$ cat src/rtl/imem_loader.sv
// rtl/imem_loader.sv - host byte-stream loader and sequencer for the PAT instruction buffer write port
//
// Packs host bytes (little-endian) into W = I_BUFFER_SIZE*I_WIDTH bit words and writes them to
// consecutive instruction addresses, holding the PAT core in reset until a load completes.
//
// Ports:
//   clk, reset          clock; asynchronous active-low reset
//   host_start          one-cycle load request, sampled only while idle
//   host_base_adr       first write address (captured on start)
//   host_count          number of words to load, 0..2^I_ADR_WIDTH (captured on start)
//   host_valid/ready    byte handshake, host_data carries the byte
//   imem_write_adr      write address (holds last value outside a write)
//   imem_write          one-cycle write strobe
//   imem_in             packed write word (holds last value outside a write)
//   core_hold           hold/reset request to the PAT core
//   busy, done          not idle / one-cycle completion pulse
//   error               sticky checksum mismatch
//
// Optional feature macro: LOADER_CHECKSUM_EN - a trailing byte must equal the XOR of all payload
// bytes; a mismatch sets error and keeps core_hold asserted. Undefined: error is tied 0.
module imem_loader #(
   parameter int I_WIDTH       = 23,
   parameter int I_BUFFER_SIZE = 2,
   parameter int I_ADR_WIDTH   = 10
) (
   input  logic                             clk,
   input  logic                             reset,
   input  logic                             host_start,
   input  logic [I_ADR_WIDTH-1:0]           host_base_adr,
   input  logic [I_ADR_WIDTH:0]             host_count,
   input  logic                             host_valid,
   input  logic [7:0]                       host_data,
   output logic                             host_ready,
   output logic [I_ADR_WIDTH-1:0]           imem_write_adr,
   output logic                             imem_write,
   output logic [I_BUFFER_SIZE*I_WIDTH-1:0] imem_in,
   output logic                             core_hold,
   output logic                             busy,
   output logic                             done,
   output logic                             error
);

   localparam int W      = I_BUFFER_SIZE * I_WIDTH;
   localparam int NBYTES = (W + 7) / 8;
   localparam int LOW_W  = 8 * (NBYTES - 1);   // bits held by all bytes but the last
   localparam int TOP_W  = W - LOW_W;          // bits of the last byte that survive
   localparam int IDX_W  = $clog2(NBYTES);

   typedef enum logic [2:0] {S_IDLE, S_RECV, S_WRITE, S_CHECK, S_DONE} state_t;

   state_t                   state_q, state_d;
   logic [I_ADR_WIDTH-1:0]   adr_q, adr_d;
   logic [I_ADR_WIDTH:0]     cnt_q, cnt_d;
   logic [IDX_W-1:0]         idx_q, idx_d;
   logic [LOW_W-1:0]         low_q, low_d;
   logic [I_ADR_WIDTH-1:0]   wadr_q, wadr_d;
   logic [W-1:0]             wdat_q, wdat_d;
   logic                     hold_q, hold_d;
`ifdef LOADER_CHECKSUM_EN
   logic                     err_q, err_d;
   logic [7:0]               sum_q, sum_d;
`endif

   always_comb begin
      state_d    = state_q;
      adr_d      = adr_q;
      cnt_d      = cnt_q;
      idx_d      = idx_q;
      low_d      = low_q;
      wadr_d     = wadr_q;
      wdat_d     = wdat_q;
      hold_d     = hold_q;
      host_ready = 1'b0;
`ifdef LOADER_CHECKSUM_EN
      err_d      = err_q;
      sum_d      = sum_q;
`endif
      case (state_q)
         S_IDLE: begin
            if (host_start) begin
               adr_d  = host_base_adr;
               cnt_d  = host_count;
               idx_d  = '0;
               hold_d = 1'b1;
`ifdef LOADER_CHECKSUM_EN
               err_d  = 1'b0;
               sum_d  = 8'h00;
               // an empty load still consumes (and verifies) the trailing checksum byte
               state_d = (host_count == '0) ? S_CHECK : S_RECV;
`else
               state_d = (host_count == '0) ? S_DONE : S_RECV;
`endif
            end
         end
         S_RECV: begin
            host_ready = 1'b1;
            if (host_valid) begin
`ifdef LOADER_CHECKSUM_EN
               sum_d = sum_q ^ host_data;
`endif
               if (idx_q == IDX_W'(NBYTES - 1)) begin
                  // final byte goes straight into the output word; its bits above W-1 are dropped
                  wdat_d  = {host_data[TOP_W-1:0], low_q};
                  wadr_d  = adr_q;
                  state_d = S_WRITE;
               end else begin
                  low_d[8*idx_q +: 8] = host_data;
                  idx_d = idx_q + 1'b1;
               end
            end
         end
         S_WRITE: begin
            adr_d = adr_q + 1'b1;
            cnt_d = cnt_q - 1'b1;
            idx_d = '0;
            if (cnt_q == (I_ADR_WIDTH+1)'(1)) begin
`ifdef LOADER_CHECKSUM_EN
               state_d = S_CHECK;
`else
               state_d = S_DONE;
`endif
            end else begin
               state_d = S_RECV;
            end
         end
`ifdef LOADER_CHECKSUM_EN
         S_CHECK: begin
            host_ready = 1'b1;
            if (host_valid) begin
               if (host_data != sum_q) err_d = 1'b1;
               state_d = S_DONE;
            end
         end
`endif
         S_DONE: begin
            // release the core on the way back to idle unless the image failed its checksum
`ifdef LOADER_CHECKSUM_EN
            hold_d = err_q;
`else
            hold_d = 1'b0;
`endif
            state_d = S_IDLE;
         end
         default: state_d = S_IDLE;
      endcase
   end

   always_ff @(posedge clk or negedge reset) begin
      if (!reset) begin
         state_q <= S_IDLE;
         adr_q   <= '0;
         cnt_q   <= '0;
         idx_q   <= '0;
         low_q   <= '0;
         wadr_q  <= '0;
         wdat_q  <= '0;
         hold_q  <= 1'b1;
`ifdef LOADER_CHECKSUM_EN
         err_q   <= 1'b0;
         sum_q   <= 8'h00;
`endif
      end else begin
         state_q <= state_d;
         adr_q   <= adr_d;
         cnt_q   <= cnt_d;
         idx_q   <= idx_d;
         low_q   <= low_d;
         wadr_q  <= wadr_d;
         wdat_q  <= wdat_d;
         hold_q  <= hold_d;
`ifdef LOADER_CHECKSUM_EN
         err_q   <= err_d;
         sum_q   <= sum_d;
`endif
      end
   end

   assign imem_write     = (state_q == S_WRITE);
   assign imem_write_adr = wadr_q;
   assign imem_in        = wdat_q;
   assign busy           = (state_q != S_IDLE);
   assign done           = (state_q == S_DONE);
   assign core_hold      = hold_q;
`ifdef LOADER_CHECKSUM_EN
   assign error          = err_q;
`else
   assign error          = 1'b0;
`endif

endmodule

$ cat config.mk
export PLATFORM = asap7
export DESIGN_NAME = imem_loader
export DESIGN_NICKNAME = d
export VERILOG_FILES = /design/src/rtl/imem_loader.sv
export SDC_FILE = /design/constraint.sdc
export NUM_CORES = 1
export LEC_CHECK = 0
export BUFFER_PORTS_ARGS = -buffer_cell BUFx2_ASAP7_75t_R
export CORE_MARGIN = 1
export CORE_UTILIZATION = 50
export CORNER = BC
export CTS_CLUSTER_SIZE = 16
export DETAILED_ROUTE_END_ITERATION = 7
export GPL_TIMING_DRIVEN = 0
export MAX_ROUTING_LAYER = M5
export PLACE_DENSITY = 0.72
export SYNTH_ARGS = -nofsm -noshare
export SYNTH_HDL_FRONTEND = slang
export SYNTH_SLANG_ARGS = --single-unit
$ cat constraint.sdc
# times in ps, capacitances in fF
create_clock -name clk -period 242 [get_ports clk]
set_input_delay 36.3 -clock clk [delete_from_list [all_inputs] [get_ports clk]]
set_output_delay 36.3 -clock clk [all_outputs]
set_load 2 [all_outputs]
==> results.md <==
| Parameter | Reported |
|:---|:---|
| Y dimension of the die | 15.3 µm |
| Power Density | 34400 nW/µm² |
| CTS tree | built |
| Netlist area before placement | 89.1 µm² |
| Worst endpoint required time | 206 ps |
| Leakage | 54.3 nW |
| Number of design-rule violations left by the first detailed-router iteration | 231 |
| Count of synthesis-stage warnings from yosys | 1 |
| Share of the core filled with cells | 63.5% |
| Status | completed |
| Design area | 112 µm² |
| Buf/Inv on CP | 3 |
| DRC errors left | 0 |
| Die W | 15.3 µm |
| Fmax | 4320 MHz |
| Routed wire length | 1.82 mm |
| Cells on Worst Hold Path | 4 |
| R2R cell count | 8 |
| Max transition margin | 57.0% |
| Floorplan core area | 176 µm² |
| Hold violation count in the final report | 0 |
| Type of origin of the critical path | flip-flop |
| Clock input transition at the sequential cells of the worst setup and hold paths | 11 ps |
| Cell taking the most area after synthesis | DFFASRHQNx1_ASAP7_75t_R |
| Number of nets with antenna violations after routing | 0 |
| Register area share after synthesis | 52.8% |
| Total length of routed M4 wires | 169 µm |
| Critical path cell sequence | BUFx6f, AND2x4, NAND2x2, INVx2, BUFx2 |
| Most frequent cells in the layout | 137 x BUFx2_ASAP7_75t_R, 124 x DFFASRHQNx1_ASAP7_75t_R, 124 x TIEHIx1_ASAP7_75t_R |
| MaxCap Viol Count | 0 |
| Detailed-route wire length per cell | 1.84 µm |
| Clock latency at the later pin of the worst-skew pair | 61 ps |
| Slew at the pin closest to its max-slew limit | 137 ps |
| All-layer global routing usage | 12.8% |
| CP Data Arrival Time | 195 ps |
| Number of global-route vias before repair | 6114 |
| N_diodes | 0 |
| Slowest stage cell, crit path | DFFASRHQNx1_ASAP7_75t_R |
| Root buffer cell | BUFx4_ASAP7_75t_R |
| Average cell area after synthesis | 0.144 µm² |
| Area used by multi-input combinational logic | 33.6 µm² |
| Number of distinct standard cells referenced by the synthesized netlist | 37 |
| Period utilisation layout | 95.6% |
| Total via count after detailed routing | 6480 |
| Fraction of the mapped netlist area in simple logic gates | 17.6% |
| Synth async-reset ratio | 100% |
| Unrepaired setup endpoints after global routing | no |
| Largest delay contributor family on the critical path | buffers and inverters |
| Number of filler instances in the final layout | 962 |
| Primary flip-flop cell chosen by synthesis mapping | DFFASRHQNx1_ASAP7_75t_R |
| Critical path endpoint category | output port |
| Highest net fanout along the worst path | 15 |
| Deepest clock path buffer count | 2 |
| Delay contributed by the slowest stage of the critical path | 45 ps |
| Hold slack | 2.52 ps |
| FF+latch count, synth | 124 |
| Number of vias per cell after detailed routing | 6.57 |
| Crit path depth | 5 |
| Sum of M3 wire segment lengths after detailed routing | 971 µm |
| Clk sinks | 124 |
| Wire length of the first global-routing pass | 2.94 mm |
| Detailed-routing wirelength on M2 | 616 µm |
| Dominant combinational cell family by area after synthesis | compound AO/OA/AOI/OAI gates |
| Xor and xnor area share after synthesis | 0% |
| Area fraction in compound gates after synthesis | 20.0% |
| Adder-cell share of the synthesized area | 0% |
| Maximum clock skew at final layout | 3.23 ps |
| Port bufs | 93 |
| Total cell area at the placement stage | 105 µm² |
| I/O pin total | 95 |
| Area growth from synthesis to layout | 25.3% |
| Final global-route overflow total | 0 |
| Starting Density | 50.7% |
| Classification of the worst-slack hold path | in -> reg |
| Clock H-tree levels | 4 |
| CTS buffer count | 17 |
| Gate count after technology mapping | 619 |
| Number of pins with negative max-slew slack in the final report | 0 |
| Total die area | 236 µm² |
| Number of iterations in the first detailed-routing pass | 3 |
| Tmin final | 231 ps |
| Num rows | 49 |
| Net count, final | 909 |
| Routability congestion estimate | 0.595 |
| Post-detailed-placement half-perimeter wirelength | 1.36 mm |
| Largest cells by area after synthesis | DFFASRHQNx1_ASAP7_75t_R 53%, AND3x1_ASAP7_75t_R 9.7%, AOI21x1_ASAP7_75t_R 6.8% |
| Proportion of netlist area held by the largest area contributor | 52.8% |
| R2r setup slk | 25 ps |
| Setup violators final | 0 |
| Largest net degree at the start of global routing | 61 |
| Most common cell after layout, fill and taps aside | BUFx2_ASAP7_75t_R |
| Category of the critical setup timing path | reg -> out |
| Worst VDD drop | 8.24 mV |
| Footprint of the flip-flops and latches | 47.0 µm² |
| Fraction of final layout cells with drive strength greater than 1 | 25.0% |
-- kinds of logic (layout without fill, tap and decap cells) --
group / count (synthesis) / count (layout)
and+or+nand+nor: 169 / 169
AOI/OAI and AO/OA: 162 / 162
buffers and inverters: 162 / 309
DFF: 124 / 124
other: 2 / 125
-- synthesized netlist by cell type, drive strengths merged, types with 2 or more instances --
cell	number
AND2	13
AND3	99
AND4	14
AND5	3
AO21	59
AO22	3
AO32	7
AOI21	52
AOI22	9
BUF	38
DFFASRHQN	124
INV	124
NAND2	11
NAND3	2
NOR2	5
OA21	8
OA211	4
OAI21	8
OAI22	8
OR2	5
OR3	8
OR4	5
OR5	3
-- flip-flops by register name, summed over array words and instances (netlist names) --
| register | cells |
|---|---|
| imem_in | 46 |
| idx_q | 3 |
| imem_write_adr | 10 |
| state_q | 3 |
| core_hold | 1 |
| low_q | 40 |
| adr_q | 10 |
| cnt_q | 11 |
-- path summary, 6_finish.rpt --
| kind | startpoint | end |
|---|---|---|
| max | state_q[0] | imem_write |
| min | host_count[4] | cnt_q[4] |
| max reg2reg | state_q[0] | imem_in[14] |
| min reg2reg | imem_in[4] | imem_in[4] |
| max in group asynchronous | reset | low_q[0] |
| min in group asynchronous | reset | imem_in[45] |
-- metrics by stage --
stage / setup TNS, ps / total power [W] / setup slack (ps) / cells
detailed placement: 0 / 0.00296 / 36.7 / 935
global route: 0 / 0.00396 / 1.13 / 987
CTS: 0 / 0.00384 / 1.62 / 983
floorplan: 0 / 0.00259 / 59.9 / 742
global placement: -12.1 / 0.00293 / -12.1 / 933
finish: 0 / 0.00384 / 10.6 / 987
-- power by group --
| group | internal (W) | switching, W |
|---|---|---|
| clock network | 0.000546 | 0.000325 |
| logic | 0.000642 | 0.000735 |
| registers | 0.00130 | 0.000292 |
| total | 0.00248 | 0.00135 |
-- worst reg2reg max path, stage delays in order (launching register included) --
cell and delay [ps]:
DFFASRHQNx1_ASAP7_75t_R 45, BUFx3_ASAP7_75t_R 17, BUFx3_ASAP7_75t_R 12, INVx1_ASAP7_75t_R 14
AND3x1_ASAP7_75t_R 28, NAND2x1_ASAP7_75t_R 14, BUFx2_ASAP7_75t_R 29, BUFx3_ASAP7_75t_R 30
AOI21x1_ASAP7_75t_R 13
-- cell type report --
| class | count | area share (%) |
|---|---|---|
| clock inverter | 8 | 0.575 |
| tap | 98 | 2.56 |
| multi-input combinational | 331 | 30.1 |
| clock buffer | 24 | 4.14 |
| sequential | 124 | 42.1 |
| tie | 125 | 4.90 |
| inverter | 124 | 4.89 |
| buffer | 37 | 2.61 |
| timing repair buffer | 116 | 8.11 |
-- layer usage --
metal	part of all wire, %	vias to the layer above	track usage, %
M1	-	2464	-
M2	34	3547	21.1
M3	53	405	21.1
M4	9.3	64	2.66
M5	3.3	0	3.15
M6	0	0	-
M7	0	-	-
-- timing repair --
action	in CTS	in global routing
hold endpoints to repair	30	2
resized for setup	2	0
setup buffers	3	3
pin swaps	1	0
endpoints found under the setup margin	1	1
hold buffers	13	2
Power figures use the tool's default switching activity.
